$ cat config.mk
export PLATFORM = ihp-sg13g2
export DESIGN_NAME = imem_arbiter
export DESIGN_NICKNAME = d
export VERILOG_FILES = /design/src/rtl/imem_pkg.sv /design/src/rtl/rr_arb2.sv /design/src/rtl/imem_arbiter.sv
export SDC_FILE = /design/constraint.sdc
export NUM_CORES = 1
export LEC_CHECK = 0
export ABC_AREA = 1
export BUFFER_PORTS_ARGS = -buffer_cell sg13g2_buf_2
export CAP_MARGIN = 10
export CORE_MARGIN = 22
export CORE_UTILIZATION = 39
export CTS_BUF_LIST = sg13g2_buf_2 sg13g2_buf_4 sg13g2_buf_8
export CTS_CLUSTER_DIAMETER = 30
export DETAILED_ROUTE_END_ITERATION = 12
export PLACE_DENSITY = 0.89
export SKIP_LAST_GASP = 1
export SLEW_MARGIN = 40
export SYNTH_ARGS = -nofsm -noshare
export SYNTH_HDL_FRONTEND = slang
export SYNTH_SLANG_ARGS = --single-unit
$ cat constraint.sdc
create_clock -name clk -period 1.6 [get_ports clk]
set_input_delay 0.32 -clock clk [delete_from_list [all_inputs] [get_ports clk]]
set_output_delay 0.32 -clock clk [all_outputs]
set_load 0.05 [all_outputs]
$ cat src/rtl/imem_pkg.sv
// Shared types and constants for the instruction-memory arbiter.
// Pulled into the arbiter and its round-robin helper through their module headers.
package imem_pkg;

  localparam int DEFAULT_DEPTH = 1024;
  localparam int DEFAULT_AW    = 10;

  // addi x0, x0, 0 -- returned for fetches that must not touch memory.
  localparam logic [31:0] NOP_INSN = 32'h0000_0013;

  typedef enum logic {
    BOOT = 1'b0,
    RUN  = 1'b1
  } state_t;

  typedef enum logic {
    WIN_LOADER = 1'b0,
    WIN_FETCH  = 1'b1
  } winner_t;

endpackage

$ cat src/rtl/rr_arb2.sv
// Two-requester round-robin arbiter (fetch vs loader) for the RUN phase.
// The last-winner flag moves only on contention, so a lone requester never skews fairness.
module rr_arb2
  import imem_pkg::*;
(
  input  logic clk,
  input  logic rst,
  input  logic en,
  input  logic req_fetch,
  input  logic req_ld,
  output logic gnt_fetch,
  output logic gnt_ld
);

  winner_t last_winner;
  logic    contend;

  assign contend = en & req_fetch & req_ld;

  // NOTE: every always_comb output gets a default first so no path leaves it unassigned (no latch).
  always_comb begin
    gnt_fetch = 1'b0;
    gnt_ld    = 1'b0;
    if (en) begin
      if (contend) begin
        gnt_fetch = (last_winner == WIN_LOADER);
        gnt_ld    = (last_winner == WIN_FETCH);
      end else begin
        gnt_fetch = req_fetch;
        gnt_ld    = req_ld;
      end
    end
  end

  // NOTE: sequential state uses non-blocking assignments so every flop samples pre-edge values.
  always_ff @(posedge clk or negedge rst) begin
    if (!rst) begin
      last_winner <= WIN_LOADER;
    end else if (contend) begin
      last_winner <= gnt_fetch ? WIN_FETCH : WIN_LOADER;
    end
  end

endmodule

$ cat src/rtl/imem_arbiter.sv
// Single-port owner of the instruction memory: boot-time loader streaming, then
// round-robin sharing between CPU fetch and loader patch writes.
module imem_arbiter
  import imem_pkg::*;
#(
  parameter int DEPTH = DEFAULT_DEPTH,
  parameter int AW    = DEFAULT_AW
) (
  input  logic          clk,
  input  logic          rst,
  input  logic          ld_valid,
  output logic          ld_ready,
  input  logic [AW-1:0] ld_addr,
  input  logic [31:0]   ld_data,
  input  logic          ld_last,
  input  logic          fetch_req,
  input  logic [31:0]   fetch_addr,
  output logic          fetch_gnt,
  output logic          fetch_rvalid,
  output logic [31:0]   fetch_rdata,
  output logic          mem_we,
  output logic [AW-1:0] mem_addr,
  output logic [31:0]   mem_wdata,
  input  logic [31:0]   mem_rdata,
  output logic          boot_done,
  output logic          fetch_err
);

  state_t        state;
  state_t        state_nxt;
  logic          in_run;
  logic          arb_fetch;
  logic          arb_ld;
  logic          ld_acc;
  logic          fetch_bad;
  logic [29:0]   fetch_word;
  logic [AW-1:0] addr_q;
  logic [AW-1:0] addr_nxt;
  logic          rd_pend;
  logic          rd_nop;

  assign in_run = (state == RUN);

  rr_arb2 u_arb (
    .clk       (clk),
    .rst       (rst),
    .en        (in_run),
    .req_fetch (fetch_req),
    .req_ld    (ld_valid),
    .gnt_fetch (arb_fetch),
    .gnt_ld    (arb_ld)
  );

  // A misaligned or out-of-range PC is still granted but never reaches the array.
  assign fetch_word = fetch_addr[31:2];
  assign fetch_bad  = (fetch_addr[1:0] != 2'b00) || ({2'b00, fetch_word} >= 32'(DEPTH));

  always_comb begin
    state_nxt = state;
    ld_ready  = 1'b0;
    fetch_gnt = 1'b0;
    unique case (state)
      BOOT: begin
        ld_ready = 1'b1;
        if (ld_valid && ld_last) state_nxt = RUN;
      end
      RUN: begin
        ld_ready  = arb_ld;
        fetch_gnt = arb_fetch;
      end
    endcase
  end

  assign ld_acc = ld_valid & ld_ready;

  always_comb begin
    addr_nxt = addr_q;
    if (ld_acc) begin
      addr_nxt = ld_addr;
    end else if (fetch_gnt && !fetch_bad) begin
      addr_nxt = fetch_addr[AW+1:2];
    end
  end

  // Port outputs are forced to their idle values while reset is held, so no write
  // can leak out during the reset cycle even with a beat on the loader side.
  assign mem_we    = rst & ld_acc;
  assign mem_wdata = (rst && ld_acc) ? ld_data : 32'h0;
  assign mem_addr  = rst ? addr_nxt : '0;

  always_ff @(posedge clk or negedge rst) begin
    if (!rst) begin
      state     <= BOOT;
      addr_q    <= '0;
      rd_pend   <= 1'b0;
      rd_nop    <= 1'b0;
      fetch_err <= 1'b0;
    end else begin
      state   <= state_nxt;
      addr_q  <= addr_nxt;
      rd_pend <= fetch_gnt;
      rd_nop  <= fetch_gnt & fetch_bad;
      if (fetch_gnt && fetch_bad) fetch_err <= 1'b1;
    end
  end

  assign boot_done    = in_run;
  assign fetch_rvalid = rd_pend;
  assign fetch_rdata  = !rd_pend ? 32'h0 : (rd_nop ? NOP_INSN : mem_rdata);

endmodule

==> results of run 1 <==
[repair_timing]
item,in CTS,in global routing
setup buffers,0,2
resized for setup,0,49
setup endpoints to repair,0,10
[per-layer routing]
metal	routed length [µm]	global-route usage [%]
Metal2	5396	19.62
Metal3	5583	16.59
Metal4	106	0
Metal5	0	0
[placed cells by master (no fill, tap or decap), drive strengths merged]
cell type  Yosys  final
nand2         40     40
buf           11    221
o21ai          3      3
nand3         10     10
nor2b         93     93
a21oi          4      4
nor2          15     15
or2            1      1
inv           18     19
dfrbpq        15     15
a21o           1      1
[path summary, 6_finish.rpt]
path	cells past startpoint	to	from
max	12	mem_addr[8]	fetch_addr[24]
min	1	fetch_err	fetch_err
min reg2reg	1	fetch_err	fetch_err
max reg2reg	9	addr_q[8]	boot_done
max in group asynchronous	3	fetch_err	rst
min in group asynchronous	2	addr_q[5]	rst
[flip-flops by register name (all words and copies together), names as in the netlist]
| register | flops |
|---|---|
| fetch_rvalid | 1 |
| u_arb.last_winner | 1 |
| addr_q | 10 |
| boot_done | 1 |
| rd_nop | 1 |
| fetch_err | 1 |
[worst max-delay path: cells and delay by family]
kind          cells  cell delay, ns
simple gates      9            0.69
buf+inv           3            0.27
[area by class of cell]
type / count / area [µm²] / share of cell area, %
multi-input combinational: 167 / 1584 / 33.84
timing repair buffer: 216 / 2186 / 46.71
clock buffer: 5 / 72.58 / 1.550
clock inverter: 1 / 5.443 / 0.1163
sequential: 15 / 734.8 / 15.70
inverter: 18 / 97.98 / 2.093
[through the flow]
stage / instances / setup WS, ns / power (mW) / TNS, ns
floorplan: 211 / 0.1313 / 0.9407 / 0
global placement: 414 / 0.07640 / 1.149 / 0
detailed placement: 414 / 0.02602 / 1.161 / 0
CTS: 420 / 0.02285 / 1.368 / 0
global route: 422 / -0.09095 / 1.483 / -0.6052
finish: 422 / 0.009142 / 1.427 / 0
[kinds of logic after synthesis]
kind of cell,share of synthesized area (%)
buf+inv,8.241
flops,30.07
simple gates,58.35
compound gates,3.341
[report_power, final]
part / switching, mW / internal [mW]
Clock: 0.0899 / 0.116
Sequential: 0.00881 / 0.556
Combinational: 0.363 / 0.294
Total: 0.461 / 0.966
==> impl_metrics.ini, run 1 <==
[place]
gp_congestion = 0.6483
postPlaceCellArea_um2 = 4286
dp_hpwl_mm = 9.491
port_buffers = 190

[drt]
drt_pass1_iterations = 4
ant_nets = 0
num_vias = 1916
drtIter0Drc = 80
post-route-drc-count = 0
via_per_inst = 4.540
wl_mm = 11.09
wl_per_cell_um = 26.27

[timing]
drv_slew = 0
fmax_mhz = 628.6
fin_skew_ns = 0.005663
drv_fanout = 0
slew-limit-headroom_pct = 93.45
holdWs_ns = 0.3191
grt_setup_unrepaired = yes
tightestPinTransition_ns = 0.1642
fin_crit_sh_pct = 99.43
finalHoldViolations = 0
period_needed_ns = 1.591
finalSetupViolations = 0

[cts]
ctsHoldBuffers = 0
htreeDepth = 2
cts-root-buf = buf_4
clk_pin_slew_ns = 0.03
clock_latency_ns = 0.18
cts.sinks = 15
cts_tree = built
clockBufferDepth = 2
numCtsBuffers = 5

[power_and_ir_drop]
power.density_nw_per_um2 = 304.9
peakVddDrop_v = 0.003358
p_leak_nw = 128.1

[cells_and_area]
syn2layout_area_growth_pct = 91.54
drive_gt1_share_pct = 59.24
fillers = 261
diodes = 0
finish.net_count = 534
fin_util_pct = 78.66
postLayoutCellArea_um2 = 4681

[die]
core_area_um2 = 5951
initial_core_util_pct = 41.07
taps = 0
ios = 191
dieWidth_um = 123.2
die_y_um = 123.2
die_area_um2 = 15170
rows = 20

[critical_path]
critPathKind = input pin to output pin
max_stage_delay_ns = 0.12
crit_path_end_kind = output pin
slowest_stage = nand2_2
start_kind = input pin
reg2reg_slack_ns = 0.49
crit_path_cell_trace = buf_2 -> nor2_2 -> nand2_2 -> nor2_2 -> nand2_2 -> nor2b_2 -> nand2_2 -> buf_8 -> nand2_2 -> nor2b_2 -> nor2b_2 -> buf_8
crit_fanout = 3
crit_top_cell = nand2_2
crit_arrival_ns = 1.27
cp.required_ns = 1.28

[synth]
synth_top_area_share_pct = 30.07
yosysTopAreaCell = dfrbpq_1
synth_flop_cell = dfrbpq_1
yosysWarnings = 1
ys_ff_latch = 15
yosys-top-cells-count = 75 x nor2b_1, 37 x nand2_1, 18 x inv_1, 18 x nor2b_2, 15 x dfrbpq_1
netlist_area_um2 = 2444
synth_area_leaders = dfrbpq_1 30%, nor2b_1 28%, nand2_1 11%
synth_fp_nets = 322
yosysMostFrequentCell = nor2b_1
seq_area_frac_synth_pct = 30.07
avgSynthCellArea_um2 = 11.58
syn_inst = 211
yosysUniqueCellTypes = 17

[global_routing]
grt-ovfl-total = 0
grt_pass1_wl_mm = 14.48
grt_usage_pct = 8.982
antenna_found_initial = 0
grt_max_degree = 9
first_global_vias = 1876

[status]
status = completed

[flow_run]
maxCapViolCount = 0

[worst_hold_path]
hold_class = flop to flop
Note: power is estimated with default switching activity, not from simulation.
==> inputs of run 2 (changes only) <==
--- a/config.mk
+++ b/config.mk
@@ -8,12 +8,15 @@
 export ABC_AREA = 1
 export BUFFER_PORTS_ARGS = -buffer_cell sg13g2_buf_2
 export CAP_MARGIN = 10
+export CELL_PAD_IN_SITES_DETAIL_PLACEMENT = 0
+export CELL_PAD_IN_SITES_GLOBAL_PLACEMENT = 1
+export CORE_ASPECT_RATIO = 1.75
 export CORE_MARGIN = 22
-export CORE_UTILIZATION = 39
+export CORE_UTILIZATION = 24
 export CTS_BUF_LIST = sg13g2_buf_2 sg13g2_buf_4 sg13g2_buf_8
 export CTS_CLUSTER_DIAMETER = 30
 export DETAILED_ROUTE_END_ITERATION = 12
-export PLACE_DENSITY = 0.89
+export PLACE_DENSITY_LB_ADDON = 0.1
 export SKIP_LAST_GASP = 1
 export SLEW_MARGIN = 40
 export SYNTH_ARGS = -nofsm -noshare
==> impl_metrics.ini, run 2 (same netlist as run 1, synthesis figures left out) <==
[cells_and_area]
mostFrequentLayoutCell = buf_2
fillers = 637
final_cell_mix = 181 x buf_2, 71 x nor2b_1, 32 x nand2_1
finish.net_count = 545
largest_register = addr_q
largest_reg_flops = 10
stdcell_count = 433
diodes = 0
drive_gt1_share_pct = 57.27
syn2layout_area_growth_pct = 92.80

[timing]
grt_setup_unrepaired = yes
fin_skew_ns = 0.003487
tightestPinTransition_ns = 0.2495
drv_fanout = 0
fmax_mhz = 651.0
fin_crit_sh_pct = 96.01
finalSetupViolations = 0
period_needed_ns = 1.536
finalHoldViolations = 0
holdWs_ns = 0.3100
drv_slew = 0
setup_ws_ns = 0.06383
slew-limit-headroom_pct = 90.05

[power_and_ir_drop]
power.density_nw_per_um2 = 302.3
p_seq_share_pct = 39.6
pwr-share-comb_pct = 45.8
p_leak_nw = 370.3
p_int_mw = 0.9660
p_clk_share_pct = 14.6
p_sw_share_pct = 32.16
peakVddDrop_v = 0.003943
switchingPower_mw = 0.4581

[place]
dp_hpwl_mm = 10.30
dp_slack_ns = 0.001771
dp.cells = 421
gp_congestion = 0.6526
port_buffers = 190

[global_routing]
grt-ovfl-total = 0
grt_usage_pct = 7.045
grt_max_degree = 9
first_global_vias = 1981
antenna_found_initial = 0
grt_pass1_wl_mm = 15.58

[drt]
num_vias = 1944
ant_nets = 0
wl_metal3_mm = 5.686
via_per_inst = 4.490
wl_per_cell_um = 26.43
wl_metal4_um = 91
wl_mm = 11.44
post-route-drc-count = 0
drt_pass1_iterations = 4
drtIter0Drc = 51
metal2_length_mm = 5.665

[flow_run]
maxCapViolCount = 0

[cts]
htreeDepth = 2
clockBufferDepth = 2
clock_latency_ns = 0.18
cts_tree = built
cts-root-buf = buf_4
cts.sinks = 15
numCtsBuffers = 5
clk_pin_slew_ns = 0.04

[worst_hold_path]
min_path_cells = 1
hold_class = flop to flop

[status]
status = completed

[critical_path]
crit_fanout = 7
start_kind = input pin
reg2reg_slack_ns = 0.49
r2r_cells = 11
cp.required_ns = 1.28
crit_path_end_kind = output pin
critPathKind = input pin to output pin
crit_arrival_ns = 1.22

[die]
ios = 191
die_area_um2 = 21350
rows = 35
dieWidth_um = 120.3
initial_core_util_pct = 24.36
core_area_um2 = 10030
die_y_um = 177.5
taps = 0
==> run 2: changes by cell type in the layout (fill, tap and decap cells not counted), sizes merged <==
cell  delta
buf     +11
==> run 2: path summary, 6_finish.rpt <==
check / start / end
hold / removal: boot_done / boot_done
min in group asynchronous: rst / addr_q[6]
setup reg to reg: boot_done / addr_q[3]
max in group asynchronous: rst / fetch_rvalid
setup / recovery: fetch_addr[13] / mem_addr[4]
hold reg to reg: boot_done / boot_done
==> run 2: stage by stage <==
| stage | total power [mW] | utilization, % | cell area, µm² | TNS (ns) |
|---|---|---|---|---|
| floorplan | 0.9407 | - | 2451 | 0 |
| global placement | 1.172 | 43.20 | 4335 | -0.002727 |
| detailed placement | 1.174 | 43.20 | 4335 | 0 |
| CTS | 1.390 | 44.03 | 4418 | 0 |
| global route | 1.496 | 46.96 | 4712 | -0.03354 |
| finish | 1.424 | 46.96 | 4712 | 0 |
==> run 2: power by group through the flow <==
stage               logic [mW]  registers [mW]  clock network [mW]
floorplan                0.370           0.571                   0
CTS                      0.607           0.564               0.219
finish                   0.652           0.564               0.209
detailed placement       0.605           0.569                   0
global route             0.694           0.567               0.236
global placement         0.605           0.568                   0
==> run 2: layout make-up <==
cell class / count / area, µm² / share of cell area (%)
timing repair buffer: 227 / 2226 / 47.25
sequential: 15 / 736.6 / 15.63
clock buffer: 5 / 72.58 / 1.540
clock inverter: 1 / 5.443 / 0.1155
multi-input combinational: 167 / 1573 / 33.38
inverter: 18 / 97.98 / 2.079
==> run 2: repair_timing <==
item,in CTS,in global routing
pin swaps,0,8
hold buffers,0,0
resized for setup,1,41
setup endpoints to repair,2,10
setup buffers,0,6
==> run 2: worst max-delay path, cell delays in order <==
cell     delay [ns]
buf_2          0.06
nor2_1         0.07
nand2_1        0.07
nor2b_2        0.06
nand2_2        0.05
nor2b_2        0.10
nand2_2        0.10
buf_8          0.10
nand2_1        0.04
nor2b_2        0.11
nor2b_2        0.04
buf_4          0.11
==> run 2: metal layers <==
layer	vias up	part of all wire, %	GRT usage (%)
Metal1	1085	-	-
Metal2	843	50	16.86
Metal3	16	50	11.87
Metal4	0	0.80	0
Metal5	-	0	0
==> inputs of run 3 (changes only) <==
--- a/config.mk
+++ b/config.mk
@@ -5,7 +5,6 @@
 export SDC_FILE = /design/constraint.sdc
 export NUM_CORES = 1
 export LEC_CHECK = 0
-export ABC_AREA = 1
 export BUFFER_PORTS_ARGS = -buffer_cell sg13g2_buf_2
 export CAP_MARGIN = 10
 export CELL_PAD_IN_SITES_DETAIL_PLACEMENT = 0
==> impl_metrics.ini, run 3 <==
[critical_path]
slowest_stage = nand4_1
crit_fanout = 5
critPathKind = input pin to output pin
max_stage_delay_ns = 0.19
crit_path_end_kind = output pin
start_kind = input pin
crit_path_cell_trace = buf_8 -> nor4_2 -> nand4_1 -> buf_4 -> o21ai_1 -> nand3_1 -> buf_1 -> and2_1 -> buf_8
cp.required_ns = 1.28
crit_arrival_ns = 1.39
crit_top_cell = buf_8

[synth]
yosysWarnings = 1
synth_fp_nets = 303
synth_top_area_share_pct = 30.87
netlist_area_um2 = 2380
yosys-top-cells-count = 76 x and2_1, 15 x dfrbpq_1, 14 x inv_1, 13 x o21ai_1
ys_ff_latch = 15
synth_flop_cell = dfrbpq_1
yosysTopAreaCell = dfrbpq_1
synth_area_leaders = dfrbpq_1 31%, and2_1 29%, nand4_1 5.5%
seq_area_frac_synth_pct = 30.87
yosysUniqueCellTypes = 21
yosysMostFrequentCell = and2_1
syn_inst = 192
avgSynthCellArea_um2 = 12.40

[flow_run]
maxCapViolCount = 0

[timing]
grt_setup_unrepaired = yes
finalSetupViolations = 11
setup_ws_ns = -0.1108
period_needed_ns = 1.711
fin_crit_sh_pct = 106.9
fmax_mhz = 584.5
drv_slew = 0
fin_skew_ns = 0.002520
finalHoldViolations = 0
drv_fanout = 0
slew-limit-headroom_pct = 92.87
tightestPinTransition_ns = 0.1787

[place]
postPlaceCellArea_um2 = 4229
dp.cells = 398
port_buffers = 190
dp_hpwl_mm = 10.16
gp_congestion = 0.6192

[cts]
clk_pin_slew_ns = 0.04
numCtsBuffers = 5
cts_tree = built
clockBufferDepth = 2
ctsHoldBuffers = 0
htreeDepth = 2
cts-root-buf = buf_4
cts.sinks = 15
clock_latency_ns = 0.18

[worst_hold_path]
hold_class = flop to flop

[cells_and_area]
drive_gt1_share_pct = 50.47
finish.net_count = 540
stdcell_count = 428
diodes = 0
largest_register = addr_q
postLayoutCellArea_um2 = 4752
mostFrequentLayoutCell = buf_2
largest_reg_flops = 10
final_cell_mix = 178 x buf_2, 74 x and2_1, 44 x buf_1
fin_util_pct = 49.38
syn2layout_area_growth_pct = 99.62

[die]
ios = 191
initial_core_util_pct = 24.74
rows = 34
die_y_um = 175.8
taps = 0
dieWidth_um = 119.3
die_area_um2 = 20960
core_area_um2 = 9624

[drt]
via_per_inst = 4.689
drt_pass1_iterations = 4
wl_mm = 11.52
drtIter0Drc = 64
ant_nets = 0
post-route-drc-count = 0
num_vias = 2007
wl_per_cell_um = 26.91

[power_and_ir_drop]
p_int_mw = 1.129
pwr-share-comb_pct = 53.9
p_seq_share_pct = 34.9
p_leak_nw = 345.5
p_clk_share_pct = 11.2
p_sw_share_pct = 38.21
peakVddDrop_v = 0.006660
power.density_nw_per_um2 = 384.7
switchingPower_mw = 0.6987
p_total_mw = 1.828

[global_routing]
antenna_found_initial = 0
grt_pass1_wl_mm = 15.88
grt_usage_pct = 7.119
grt_max_degree = 9
grt-ovfl-total = 0
first_global_vias = 2056

[status]
status = finished with violations
violations = setup timing
## run 3: cell types whose count changed in the layout (fill, tap and decap cells not counted), moves of 4 or more
| cell | before | now |
|---|---|---|
| and2_1 | 0 | 74 |
| a21oi_1 | 3 | 11 |
| buf_8 | 9 | 14 |
| nor2b_2 | 22 | 1 |
| buf_1 | 27 | 44 |
| nor2b_1 | 71 | 0 |
| nor2_2 | 11 | 0 |
| nor4_2 | 0 | 5 |
| nand2_2 | 8 | 0 |
| nand2_1 | 32 | 12 |
| o21ai_1 | 3 | 13 |
| inv_1 | 19 | 15 |
| nand4_1 | 0 | 12 |
## run 3: layout make-up
type,instances,area [µm²]
Clock inverter,1,5.443
Clock buffer,5,72.58
Fill cell,600,4872
Sequential cell,15,736.6
Inverter,14,76.20
Multi-Input combinational cell,147,1421
Timing Repair Buffer,246,2440
## run 3: timing repair
item | CTS | global route
endpoints found under the setup margin | 10 | 49
setup buffers | 12 | 14
endpoints found under the hold margin | 0 | 0
resized for setup | 13 | 20
pin swaps | 7 | 19
## run 3: per-layer routing
metal | wire (µm) | GRT usage, % | vias up
Metal5 | 0 | 0 | -
Metal4 | 147 | 0 | 0
Metal3 | 5208 | 10.89 | 23
Metal2 | 6160 | 18.48 | 874
Metal1 | - | - | 1110
## run 3: power groups by stage
stage / Sequential [mW] / Combinational, mW / Clock (mW)
after floorplan: 0.644 / 0.548 / 0
after global placement: 0.641 / 0.885 / 0
after detailed placement: 0.643 / 0.881 / 0
after CTS: 0.638 / 0.936 / 0.213
after global routing: 0.644 / 1.06 / 0.225
final: 0.638 / 0.986 / 0.205
## run 3: per-stage QoR
stage | TNS, ns | hold WS (ns) | worst slack, ns
final | -0.5236 | 0.3009 | -0.1108
after global routing | -1.622 | 0.3224 | -0.2142
after CTS | -0.01459 | 0.3070 | -0.01290
after detailed placement | -0.2820 | 0.2935 | -0.07128
after global placement | -0.1456 | 0.2898 | -0.06201
after floorplan | 0 | 0.2681 | 0.03300
## run 3: worst paths after layout
kind                                    from                end  slack (ns)  cells after the start
max in group asynchronous                rst             rd_nop        0.84                      3
min reg2reg                u_arb.last_winner  u_arb.last_winner        0.30                      1
min in group asynchronous                rst          boot_done        0.37                      1
min                        u_arb.last_winner  u_arb.last_winner        0.30                      1
max                           fetch_addr[12]        mem_addr[7]       -0.11                      9
max reg2reg                        boot_done          addr_q[7]        0.06                     14
## run 3: cell families after synthesis
kind of cell    share of synthesized area, %
flops                                  30.87
xor+xnor                              0.6098
simple gates                           49.09
compound gates                         9.680
buf+inv                                9.756
## run 3: critical path: cells and delay by family
kind,cells,cell delay (ns)
buffers and inverters,4,0.37
AND/OR/NAND/NOR,4,0.57
AO/OA/AOI/OAI,1,0.11
